<file path="config.mk">
export PLATFORM = asap7
export DESIGN_NAME = pipe_buf
export DESIGN_NICKNAME = d
export VERILOG_FILES = /design/src/rtl/pipe_buf.sv
export SDC_FILE = /design/constraint.sdc
export NUM_CORES = 1
export LEC_CHECK = 0
export ABC_AREA = 0
export BUFFER_PORTS_ARGS = -buffer_cell BUFx2_ASAP7_75t_R
export CORE_MARGIN = 1.5
export CORE_UTILIZATION = 60
export CORNER = TC
export CTS_BUF_LIST = BUFx16f_ASAP7_75t_R
export DETAILED_ROUTE_END_ITERATION = 8
export GPL_ROUTABILITY_DRIVEN = 0
export PLACE_DENSITY = 0.87
export SYNTH_ARGS = -nofsm -noshare
export SYNTH_HDL_FRONTEND = slang
export SYNTH_SLANG_ARGS = --single-unit
</file>
<file path="constraint.sdc">
# times in ps, capacitances in fF
create_clock -name clk_i -period 346 [get_ports clk_i]
set_input_delay 69.2 -clock clk_i [delete_from_list [all_inputs] [get_ports clk_i]]
set_output_delay 69.2 -clock clk_i [all_outputs]
set_load 0.5 [all_outputs]
</file>
<file path="src/rtl/pipe_buf.sv">
// pipe_buf -- elastic pipeline register for core stage boundaries.
//
// A DEPTH-entry circular buffer holding one DATA_W-wide packed payload per
// entry, with a valid/ready handshake on both sides, a stage hold, and a
// synchronous flush that discards every stored entry. When no entry is being
// presented, the output carries BUBBLE_VAL (a NOP on instruction lanes).
//
// Optional feature macro: PIPE_BUF_BYPASS_EN
//   When defined, a payload that arrives while the buffer is empty is shown
//   on the output combinationally. If downstream takes it in the same cycle,
//   it is never stored.
//
// Ports:
//   clk_i        clock; all state changes on the rising edge
//   rst_n_i      asynchronous active-low reset (pointers and count only)
//   hold_i       stall; freezes both handshake sides
//   flush_i      synchronous flush; discards all entries; overrides hold_i
//   in_valid_i   upstream payload valid
//   in_ready_o   buffer accepts a payload this cycle
//   in_data_i    upstream payload
//   out_valid_o  payload presented downstream
//   out_ready_i  downstream accepts this cycle
//   out_data_o   head payload, or BUBBLE_VAL
//   count_o      number of stored entries (registered)
module pipe_buf #(
    parameter int                DATA_W     = 32,
    parameter int                DEPTH      = 2,
    parameter logic [DATA_W-1:0] BUBBLE_VAL = DATA_W'(32'h0000_0013),
    localparam int               CNT_W      = $clog2(DEPTH + 1)
) (
    input  logic              clk_i,
    input  logic              rst_n_i,
    input  logic              hold_i,
    input  logic              flush_i,
    input  logic              in_valid_i,
    output logic              in_ready_o,
    input  logic [DATA_W-1:0] in_data_i,
    output logic              out_valid_o,
    input  logic              out_ready_i,
    output logic [DATA_W-1:0] out_data_o,
    output logic [CNT_W-1:0]  count_o
);

    localparam int               PTR_W    = (DEPTH > 1) ? $clog2(DEPTH) : 1;
    localparam logic [CNT_W-1:0] FULL_CNT = CNT_W'(DEPTH);
    localparam logic [PTR_W-1:0] LAST_PTR = PTR_W'(DEPTH - 1);

    logic [DATA_W-1:0] mem_q [DEPTH];
    logic [PTR_W-1:0]  wr_ptr_q, wr_ptr_d;
    logic [PTR_W-1:0]  rd_ptr_q, rd_ptr_d;
    logic [CNT_W-1:0]  count_q, count_d;

    logic active;
    logic empty;
    logic bypass;
    logic push;
    logic pop;
    logic store;
    logic pop_mem;

    // Pointers wrap explicitly so DEPTH need not be a power of two.
    function automatic logic [PTR_W-1:0] ptr_inc(input logic [PTR_W-1:0] p);
        return (p == LAST_PTR) ? '0 : p + PTR_W'(1);
    endfunction

    always_comb begin
        active = !hold_i && !flush_i;
        empty  = (count_q == '0);

        // Depends only on local state and control, never on out_ready_i, so a
        // full buffer refuses a push even when a pop happens the same cycle.
        in_ready_o = rst_n_i && active && (count_q != FULL_CNT);

`ifdef PIPE_BUF_BYPASS_EN
        bypass = rst_n_i && active && empty && in_valid_i;
`else
        bypass = 1'b0;
`endif

        out_valid_o = (active && !empty) || bypass;
        out_data_o  = BUBBLE_VAL;
        if (active && !empty) begin
            out_data_o = mem_q[rd_ptr_q];
        end else if (bypass) begin
            out_data_o = in_data_i;
        end

        push = in_valid_i && in_ready_o;
        pop  = out_valid_o && out_ready_i;

        // A bypassed payload taken downstream in the same cycle is not stored;
        // a pop only consumes storage when there was a stored head.
        store   = push && !(bypass && out_ready_i);
        pop_mem = pop && !empty;

        wr_ptr_d = wr_ptr_q;
        rd_ptr_d = rd_ptr_q;
        count_d  = count_q;
        if (flush_i) begin
            wr_ptr_d = '0;
            rd_ptr_d = '0;
            count_d  = '0;
        end else begin
            if (store) begin
                wr_ptr_d = ptr_inc(wr_ptr_q);
            end
            if (pop_mem) begin
                rd_ptr_d = ptr_inc(rd_ptr_q);
            end
            count_d = count_q + CNT_W'(store) - CNT_W'(pop_mem);
        end
    end

    always_ff @(posedge clk_i or negedge rst_n_i) begin
        if (!rst_n_i) begin
            wr_ptr_q <= '0;
            rd_ptr_q <= '0;
            count_q  <= '0;
        end else begin
            wr_ptr_q <= wr_ptr_d;
            rd_ptr_q <= rd_ptr_d;
            count_q  <= count_d;
        end
    end

    // Payload storage is deliberately left unreset; only occupancy matters.
    always_ff @(posedge clk_i) begin
        if (store) begin
            mem_q[wr_ptr_q] <= in_data_i;
        end
    end

    assign count_o = count_q;

endmodule

</file>
# Yosys cells after proc, flatten, opt, wreduce, memory -nomap -nowiden

Memories as Yosys holds them, arrays and structs flattened.
Cells that the tools add are included.

Mux-type cells: 10
Reduce and logical (&&, ||, !) cells: 13
Equal/unequal tests: 1
Add/sub/neg operators: 4

Operators by type and width:

| cell                  | count |
|---|---|
| $mux W32              | 1 |
| $mux W1               | 8 |
| $logic_and A1 B1 Y1   | 7 |
| $reduce_bool A2 Y1    | 2 |
| $logic_not A1 Y1      | 3 |
| $add A1 B1 Y1 const B | 2 |
| $add A2 B1 Y2         | 1 |
| $logic_not A2 Y1      | 1 |
| $mux W2               | 1 |
| $ne A2 B2 Y1 const B  | 1 |
| $sub A2 B1 Y2         | 1 |

Bits in registers: 4
Input port bits: 38
Output and inout port bits: 36
Memories: 1
Bits in writable memories: 64

Memory list:

| name  | words | width | read ports | clocked after memory_dff | wr ports | RTL line | source |
|---|---|---|---|---|---|---|---|
| mem_q | 2     | 32    | 1          | 0                        | 1        | 48       | `logic [DATA_W-1:0] mem_q [DEPTH];` |

# Logic depth before layout (Yosys ltp)

Gate-level depths: netlist (run 1).

Depth after elaboration: 8
Gate-level depth with buffers: 7
Mapped depth without buffers: 4

# Worst setup path after synthesis (run 1)

OpenSTA, ideal clock, no wires.

Kind: flip-flop to output port
Start point: register count_q[1], in the netlist count_o[1]
End point: output out_data_o[16]
Arrival: 190.4 ps
Required time: 276.8 ps
Path buffers: 1
Setup slack: 86.4 ps
Stages on the path, launching flop included: 5
Path through: DFFASRHQNx1 > INVx1 > OA21x2 > BUFx2 > OA211x2

Word-level cells in the longest chain between the ends: 4

Ends and longest elaborated chain:

| item                   | RTL line | source |
|---|---|---|
| start, declared        | 51       | `logic [CNT_W-1:0] count_q, count_d;` |
| start signal, assigned | 122      | `count_q <= count_d;` |
| $logic_not A2 Y1       | 68       | `empty = (count_q == '0);` |
| $logic_not A1 Y1       | --       |  |
| $logic_and A1 B1 Y1    | --       |  |
| via out_valid_o        | 38       | `output logic out_valid_o,` |
| $mux W32               | 82       | `if (active && !empty) begin` |
| end, declared          | 40       | `output logic [DATA_W-1:0] out_data_o,` |

The timed path passes the listed nets, and every way through them passes these cells.

# Worst setup path in the final report (run 1)

Start point: register count_q[0], in the netlist count_o[0]
End point: output in_ready_o

Word-level cells in the longest chain between the ends: 2

Ends and longest elaborated chain:

| item                | RTL line | source |
|---|---|---|
| $ne A2 B2 Y1        | 72       | `in_ready_o = rst_n_i && active && (count_q != FULL_CNT);` |
| $logic_and A1 B1 Y1 | 72       |  |
| end, declared       | 36       | `output logic in_ready_o,` |

Every way passes these cells.

==> results of run 1 <==
==> cell families (layout without fill, tap and decap cells) <==
kind of cell           count (synthesis)  after routing  share of synthesized area [%]
buffers and inverters                102            175                           13.3
other                                  1              4                         0.0927
AOI/OAI and AO/OA                    108            109                           23.3
and+or+nand+nor                      109            109                           20.5
DFF                                   68             68                           42.8
==> per-layer routing <==
| metal | vias to the layer above | GRT usage (%) | share of wire, % |
|---|---|---|---|
| M1 | 1417 | - | - |
| M4 | 57 | 3.33 | 11 |
| M6 | 0 | 0 | 0 |
| M7 | - | 0 | 0 |
| M2 | 1895 | 17.7 | 34 |
| M5 | 0 | 4.02 | 6.0 |
| M3 | 236 | 17.0 | 49 |
==> path summary, 6_finish.rpt <==
kind | to | slack, ps | depth (start not counted)
min in group clk_i | mem_q[0][4] | 51 | 2
min reg2reg | mem_q[1][30] | 66 | 2
max in group asynchronous | rd_ptr_q | 312 | 1
max reg2reg | wr_ptr_q | 51 | 5
max | in_ready_o | 9 | 4
min | count_o[1] | 16 | 1
==> cells in the final DEF, fill, tap and decap left out, drive strengths merged <==
cell type	Yosys	layout
AND2	5	5
AND3	65	65
AND4	1	1
AO21	69	69
AO221	1	1
AOI21	2	2
BUF	30	97
DFFASRHQN	4	4
DFFHQN	64	64
INV	72	78
NAND2	35	35
NOR2	1	1
OA21	4	5
OA211	31	31
OAI21	1	1
OR3	1	1
OR4	1	1
TIEHI	1	4
==> area by class of cell <==
cell class,count,share of cell area [%]
Timing Repair Buffer,87,11.8
Multi-Input combinational cell,218,36.8
Clock inverter,6,0.620
Tie cell,4,0.310
Sequential cell,68,35.8
Clock buffer,10,5.69
Inverter,72,5.64
Tap cell,64,3.31
==> where the power goes <==
| part | leakage [nW] | internal (mW) | switching, mW |
|---|---|---|---|
| combinational | 35.1 | 0.0487 | 0.0416 |
| sequential | 15.0 | 0.284 | 0.0193 |
| clock | 5.42 | 0.202 | 0.103 |
==> registers in the layout, summed over array words and instances, names as in the netlist <==
signal,flops
rd_ptr_q,1
count_o,2
mem_q,64
wr_ptr_q,1
==> what timing repair did <==
action	4_1_cts	5_1_grt
setup buffers	0	5
pin swaps	1	2
hold buffers	0	0
gates resized for setup	0	1
cloned	1	0
hold endpoints to repair	0	0
endpoints found under the setup margin	29	28
==> worst max-delay path: stages, from the launching register on <==
cell and delay [ps]:
DFFASRHQNx1 75, INVx2 23, OA211x2 61, BUFx6f 36, BUFx2 22
==> metrics.md, run 1 <==
| Metric | Value |
|---|---|
| Status | `complete, no violations` |
| Detail Route Antenna Nets | `0` |
| Largest cells by area after synthesis | `DFFHQNx1, AND3x1, OA211x2, AO21x1, INVx1` |
| PD cells | `12400 nW/um2` |
| Worst vdd ir | `4.01 mV` |
| Seq. cell area | `20.2 um2` |
| Share of layout cells above drive strength 1 | `38.1%` |
| Critical Path AT | `268 ps` |
| Leakage power | `55.6 nW` |
| RSZ-0062 raised after global routing | `false` |
| Total gr overflow | `0` |
| First-pass GRT wire length | `1550 um` |
| Period utilisation layout | `97.5%` |
| IO Count | `74` |
| Setup_tns | `0 ps` |
| Clk pin slew, worst setup/hold paths | `11 ps` |
| Core ar. | `76.0 um2` |
| Asr flop ratio synth | `5.88%` |
| Register area share after synthesis | `42.8%` |
| Setup Viol. Count Final | `0` |
| M2 Wirelength | `328 um` |
| Average size of a mapped cell | `0.122 um2` |
| Remaining design rule violation count | `0` |
| Req. time, crit path | `277 ps` |
| Area taken by multi-input logic gates | `20.8 um2` |
| Slew margin rel. | `61.8%` |
| Yosys cell types | `24` |
| Worst slew pin tran | `122 ps` |
| TritonCTS clock tree | `built` |
| Crit. Startpoint | `count_o[0]` |
| Tot Pwr | `0.698 mW` |
| Area grow syn2layout | `19.5%` |
| Post-synth top cells | `INVx1, AND3x1, DFFHQNx1` |
| Height of the die | `11.9 um` |
| Placed instance count | `507` |
| Fillers | `389` |
| # rows | `32` |
| Dpl cell area | `52.3 um2` |
| Initial core utilization | `62.0%` |
| Finished Cell Area | `56.4 um2` |
| WS Path Type | `flip-flop to output pin` |
| Final Hold Viols | `0` |
| Yosys warns | `1` |
| Num Clock Sinks | `68` |
| Final period demand of the worst path | `337 ps` |
| Avg WL per Cell | `1.84 um` |
| Startpoint Class | `flip-flop` |
| H-tree depth reported by CTS | `3` |
| Ant diodes | `0` |
| Via-to-Cell Ratio | `6.81` |
| Final wirelength | `976 um` |
| Tot GR Track Use | `8.58%` |
| Fmax | `2.96 GHz` |
| WHS | `16.5 ps` |
| CTS Buf Count | `9` |
| Routed wl M4 | `108 um` |
| Synth Cell Area | `47.2 um2` |
| Drt pass-1 iters | `4` |
| Port Buffers | `73` |
| Worst r2r src | `count_o[0]` |
| Worst-skew pair later-pin latency | `47 ps` |
| Synth area leader | `DFFHQNx1` |
| Max cap viols | `0` |
| Mapped Cells | `388` |
| Vias in the first global route | `3362` |
| Routed vias | `3605` |
| Top FF cell, synth | `DFFHQNx1` |
| Clk_skew | `4.06 ps` |
| CP Max Fanout | `16` |
| CP endpoint kind | `output pin` |
| Pin count of the biggest net entering global routing | `33` |
| Tightest Hold Check Type | `input port to async pin` |
| Die W | `11.9 um` |
| Pre-CTS setup slack | `28.5 ps` |
| Detail Placement HPWL | `634 um` |
| Post-synth top area share | `39.6%` |
| DR WL M3 | `480 um` |
| Final nets | `498` |
| Clk Tree Root Cell | `BUFx16f` |
| Starting DRT DRC Count | `157` |
| Layout Utilization | `74.2%` |
| Final-report max-slew violation count | `0` |
| Flip-flop and latch count after synthesis | `68` |
| Die area | `141 um2` |
| Top-count cell post-synth | `INVx1` |
| Worst setup margin | `8.61 ps` |
| Finished Layout Cells | `529` |
| Deepest clock path buffer count | `2` |
Note: power is estimated with default switching activity, not from simulation.
==> run 2: changes to the inputs <==
clock period = 437 ps   (was 346 ps; I/O delays follow)
==> metrics.md, run 2 (synthesis gave the netlist of run 1 again) <==
| Metric | Value |
|---|---|
| CP Max Fanout | `35` |
| Int Pwr | `0.406 mW` |
| Via-to-Cell Ratio | `6.85` |
| # rows | `32` |
| Share of layout cells above drive strength 1 | `36.3%` |
| RSZ-0062 raised after global routing | `false` |
| Worst slew pin tran | `137 ps` |
| Worst r2r src | `count_o[0]` |
| Clk Tree Root Cell | `BUFx16f` |
| Final period demand of the worst path | `383 ps` |
| DR WL M3 | `445 um` |
| First-pass GRT wire length | `1480 um` |
| Core ar. | `76.0 um2` |
| CTS Buf Count | `9` |
| Area grow syn2layout | `16.8%` |
| Die area | `141 um2` |
| Startpoint Class | `flip-flop` |
| Post-CTS setup buffer count | `0` |
| Final Hold Viols | `0` |
| Tot GR Track Use | `8.10%` |
| Status | `complete, no violations` |
| Logic pwr share | `13.2%` |
| Final-report max-slew violation count | `0` |
| Routed wl M4 | `108 um` |
| Die W | `11.9 um` |
| Net Sw Power | `0.126 mW` |
| Worst setup margin | `54.4 ps` |
| Height of the die | `11.9 um` |
| Initial core utilization | `62.0%` |
| H-tree depth reported by CTS | `3` |
| Detail Route Antenna Nets | `0` |
| CTS Hold Bufs | `0` |
| Req. time, crit path | `350 ps` |
| Share of power burned in registers | `45.0%` |
| WS Path Type | `flip-flop to output pin` |
| Critical Path AT | `295 ps` |
| Deepest clock path buffer count | `2` |
| Num Clock Sinks | `68` |
| Power share of the clock group | `41.8%` |
| IO Count | `74` |
| Clk pin slew, worst setup/hold paths | `10 ps` |
| Setup Viol. Count Final | `0` |
| Pre-CTS setup slack | `86.1 ps` |
| PD cells | `9650 nW/um2` |
| Worst reg2reg path depth | `4` |
| Layout Utilization | `72.5%` |
| Pin count of the biggest net entering global routing | `36` |
| CP endpoint | `out_data_o[26]` |
| Switching share of power | `23.7%` |
| Tightest Hold Check Type | `input port to async pin` |
| FF-to-FF End | `mem_q[1][27]` |
| Remaining design rule violation count | `0` |
| Max cap viols | `0` |
| Ant diodes | `0` |
| Port Buffers | `73` |
| Total gr overflow | `0` |
| Number of flip-flops in the largest register | `64` |
| Fmax | `2.61 GHz` |
| TritonCTS clock tree | `built` |
| Final wirelength | `932 um` |
| CP endpoint kind | `output pin` |
| Leakage power | `53.0 nW` |
| Most frequent cells in the layout | `INVx1, BUFx2, AND3x1, DFFHQNx1, AO21x1` |
| M2 Wirelength | `321 um` |
| Crit. Startpoint | `count_o[1]` |
| Largest reg by FF count | `mem_q` |
| Setup_tns | `0 ps` |
| Worst-skew pair later-pin latency | `46 ps` |
| Clk_skew | `3.41 ps` |
| Reg2Reg Setup Slack | `146 ps` |
| Period utilisation layout | `87.6%` |
| Starting DRT DRC Count | `172` |
| Avg WL per Cell | `1.80 um` |
| Routed vias | `3557` |
| Slew margin rel. | `57.3%` |
| Cts repair resizes | `0` |
| Drt pass-1 iters | `4` |
| Detail Placement HPWL | `602 um` |
| Vias in the first global route | `3339` |
| Final nets | `489` |
| Worst vdd ir | `3.26 mV` |
[run 2: power by group through the flow]
stage,Combinational (mW),Sequential (mW),Clock (mW)
2_1_floorplan,0.0593,0.242,0
3_3_place_gp,0.0685,0.243,0
3_5_place_dp,0.0690,0.243,0
4_1_cts,0.0699,0.240,0.223
5_1_grt,0.0739,0.241,0.229
6_report,0.0701,0.239,0.222
[run 2: how the worst min path moves through the flow]
stage | depth (start not counted) | endpoint | start
detailed placement | 2 | mem_q[1][30] | mem_q[1][30]
global route | 1 | count_o[1] | rst_n_i
global placement | 2 | mem_q[1][28] | mem_q[1][28]
CTS | 1 | count_o[1] | rst_n_i
floorplan | 2 | mem_q[1][28] | mem_q[1][28]
finish | 1 | count_o[1] | rst_n_i
[run 2: worst max-delay path, stage by stage, from the launching register on]
cell,delay (ps)
DFFASRHQNx1,73
INVx1,23
OA21x2,64
OA211x2,62
BUFx2,20
[run 2: final cells by class]
cell class	instances	area [um2]
clock buffer	9	2.89
clock inverter	6	0.321
fill	386	20.9
inverter	72	3.16
multi-input combinational	217	20.7
sequential	68	20.2
tap	64	1.87
tie	4	0.175
timing repair buffer	79	5.85
[run 2: stage by stage]
stage          cells  area [um2]  hold WS [ps]  power, mW
2_1_floorplan    391        47.3          63.3      0.301
6_report         519        55.1          35.4      0.532
3_5_place_dp     504        51.9          64.7      0.312
4_1_cts          519        55.1          34.9      0.532
3_3_place_gp     504        51.9          64.6      0.312
5_1_grt          519        55.1          34.8      0.544
[run 2: layer usage]
metal	vias up	GRT usage (%)	part of all wire, %
M1	1396	-	-
M2	1834	17.3	34
M3	271	15.8	48
M4	56	2.69	12
M5	0	3.87	6.0
M6	0	0	0
M7	-	0	0
==> run 3: changes to the inputs <==
GPL_ROUTABILITY_DRIVEN = 1   (was 0)
GPL_TIMING_DRIVEN = 0   (was default)
==> metrics.md, run 3 (synthesis gave the netlist of run 1 again) <==
| Metric | Value |
|---|---|
| Tightest Hold Check Type | `input port to async pin` |
| Worst-skew pair later-pin latency | `47 ps` |
| Clk pin slew, worst setup/hold paths | `10 ps` |
| Number of flip-flops in the largest register | `64` |
| Max cap viols | `0` |
| Status | `complete, no violations` |
| DR WL M3 | `506 um` |
| Vias in the first global route | `3528` |
| Worst slew pin tran | `60.8 ps` |
| Height of the die | `11.9 um` |
| TritonCTS clock tree | `built` |
| CP Max Fanout | `10` |
| Setup_tns | `0 ps` |
| Req. time, crit path | `350 ps` |
| Remaining design rule violation count | `0` |
| Seq. cell area | `20.2 um2` |
| Drt pass-1 iters | `3` |
| Num Clock Sinks | `68` |
| Starting DRT DRC Count | `76` |
| Ant diodes | `0` |
| Routed wl M4 | `110 um` |
| Worst vdd ir | `4.26 mV` |
| IO Count | `74` |
| Detail Placement HPWL | `745 um` |
| Setup Viol. Count Final | `0` |
| Initial core utilization | `62.0%` |
| M2 Wirelength | `367 um` |
| Slew margin rel. | `81.0%` |
| Share of layout cells above drive strength 1 | `39.6%` |
| CP endpoint kind | `output pin` |
| Area taken by multi-input logic gates | `20.7 um2` |
| Startpoint Class | `flip-flop` |
| Final wirelength | `1040 um` |
| Via-to-Cell Ratio | `6.73` |
| Clk_skew | `3.95 ps` |
| Cts repair resizes | `0` |
| Fillers | `389` |
| PD cells | `9560 nW/um2` |
| Final period demand of the worst path | `371 ps` |
| Period utilisation layout | `84.9%` |
| Tot GR Track Use | `9.22%` |
| RSZ-0062 raised after global routing | `false` |
| Pin count of the biggest net entering global routing | `12` |
| Clk Tree Root Cell | `BUFx16f` |
| Most frequent cells in the layout | `BUFx2, INVx1, AND3x1, DFFHQNx1, AO21x1` |
| Fmax | `2.69 GHz` |
| Finished Cell Area | `58.0 um2` |
| Core ar. | `76.0 um2` |
| CTS Hold Bufs | `0` |
| Area grow syn2layout | `23.0%` |
| RePlAce Congestion | `0.544` |
| CTS Buf Count | `9` |
| First-pass GRT wire length | `1650 um` |
| Avg WL per Cell | `1.92 um` |
| Worst setup margin | `65.8 ps` |
| Detail Route Antenna Nets | `0` |
| Post-CTS setup buffer count | `0` |
| Die W | `11.9 um` |
| # rows | `32` |
| Commonest non-fill, non-tap cell in the layout | `BUFx2` |
| Deepest clock path buffer count | `2` |
| Routed vias | `3663` |
| Critical Path AT | `284 ps` |
| Port Buffers | `73` |
| Leakage power | `58.7 nW` |
| Final nets | `513` |
| Dpl cell area | `54.5 um2` |
| WS Path Type | `flip-flop to output pin` |
| Final Hold Viols | `0` |
| Die area | `141 um2` |
| H-tree depth reported by CTS | `3` |
| Largest reg by FF count | `mem_q` |
| Total gr overflow | `0` |
| Pre-CTS setup slack | `92.0 ps` |
| Final-report max-slew violation count | `0` |
run 3: changes by cell type in the layout (fill, tap and decap cells not counted):
cell,change
INVx2,-1
BUFx2,+18
BUFx6f,+1
INVx3,+1
BUFx12f,+4
BUFx3,+1
BUFx16f,+1
run 3: final cells by class:
cell class                 instances  area share (%)
buffer                            30            5.38
clock buffer                      10            5.53
clock inverter                     6           0.578
inverter                          72            5.45
multi-input combinational        217            35.6
sequential                        68            34.8
tap                               64            3.22
tie                                4           0.301
timing repair buffer              73            9.17
run 3: stage by stage:
stage	total power, mW	std cells	hold WS (ps)	util (%)
floorplan	0.301	391	63.3	-
global placement	0.315	528	64.5	71.7
detailed placement	0.317	528	65.1	71.7
CTS	0.555	544	33.3	76.3
global route	0.567	544	34.8	76.3
finish	0.555	544	34.2	76.3
run 3: layer usage:
| layer | up-vias | GRT usage, % | share of wire [%] |
|---|---|---|---|
| M7 | - | 0 | 0 |
| M6 | 0 | 0 | 0 |
| M5 | 0 | 3.87 | 5.7 |
| M4 | 60 | 2.98 | 11 |
| M3 | 254 | 18.4 | 48 |
| M2 | 1904 | 19.7 | 35 |
| M1 | 1445 | - | - |
run 3: final timing paths:
path	startpoint	to	cells past startpoint	slack, ps
max in group asynchronous	rst_n_i	rd_ptr_q	1	386
worst min register to register	mem_q[1][30]	mem_q[1][30]	2	66
worst max register to register	count_o[0]	mem_q[1][2]	6	183
worst min-delay path	rst_n_i	count_o[1]	1	34
worst max-delay path	count_o[1]	out_data_o[19]	5	66
min in group clk_i	mem_q[1][30]	mem_q[1][30]	2	66
run 3: where the power goes:
part | switching, mW | leakage [nW] | internal [mW] | total [mW]
clock | 0.0813 | 5.40 | 0.160 | 0.241
sequential | 0.0151 | 15.0 | 0.225 | 0.240
combinational | 0.0336 | 38.3 | 0.0409 | 0.0745
run 3: worst max-delay path, stage by stage (launching register included):
cell	delay, ps
DFFASRHQNx1	72
INVx1	23
OA21x2	38
BUFx2	37
OA211x2	44
BUFx2	20
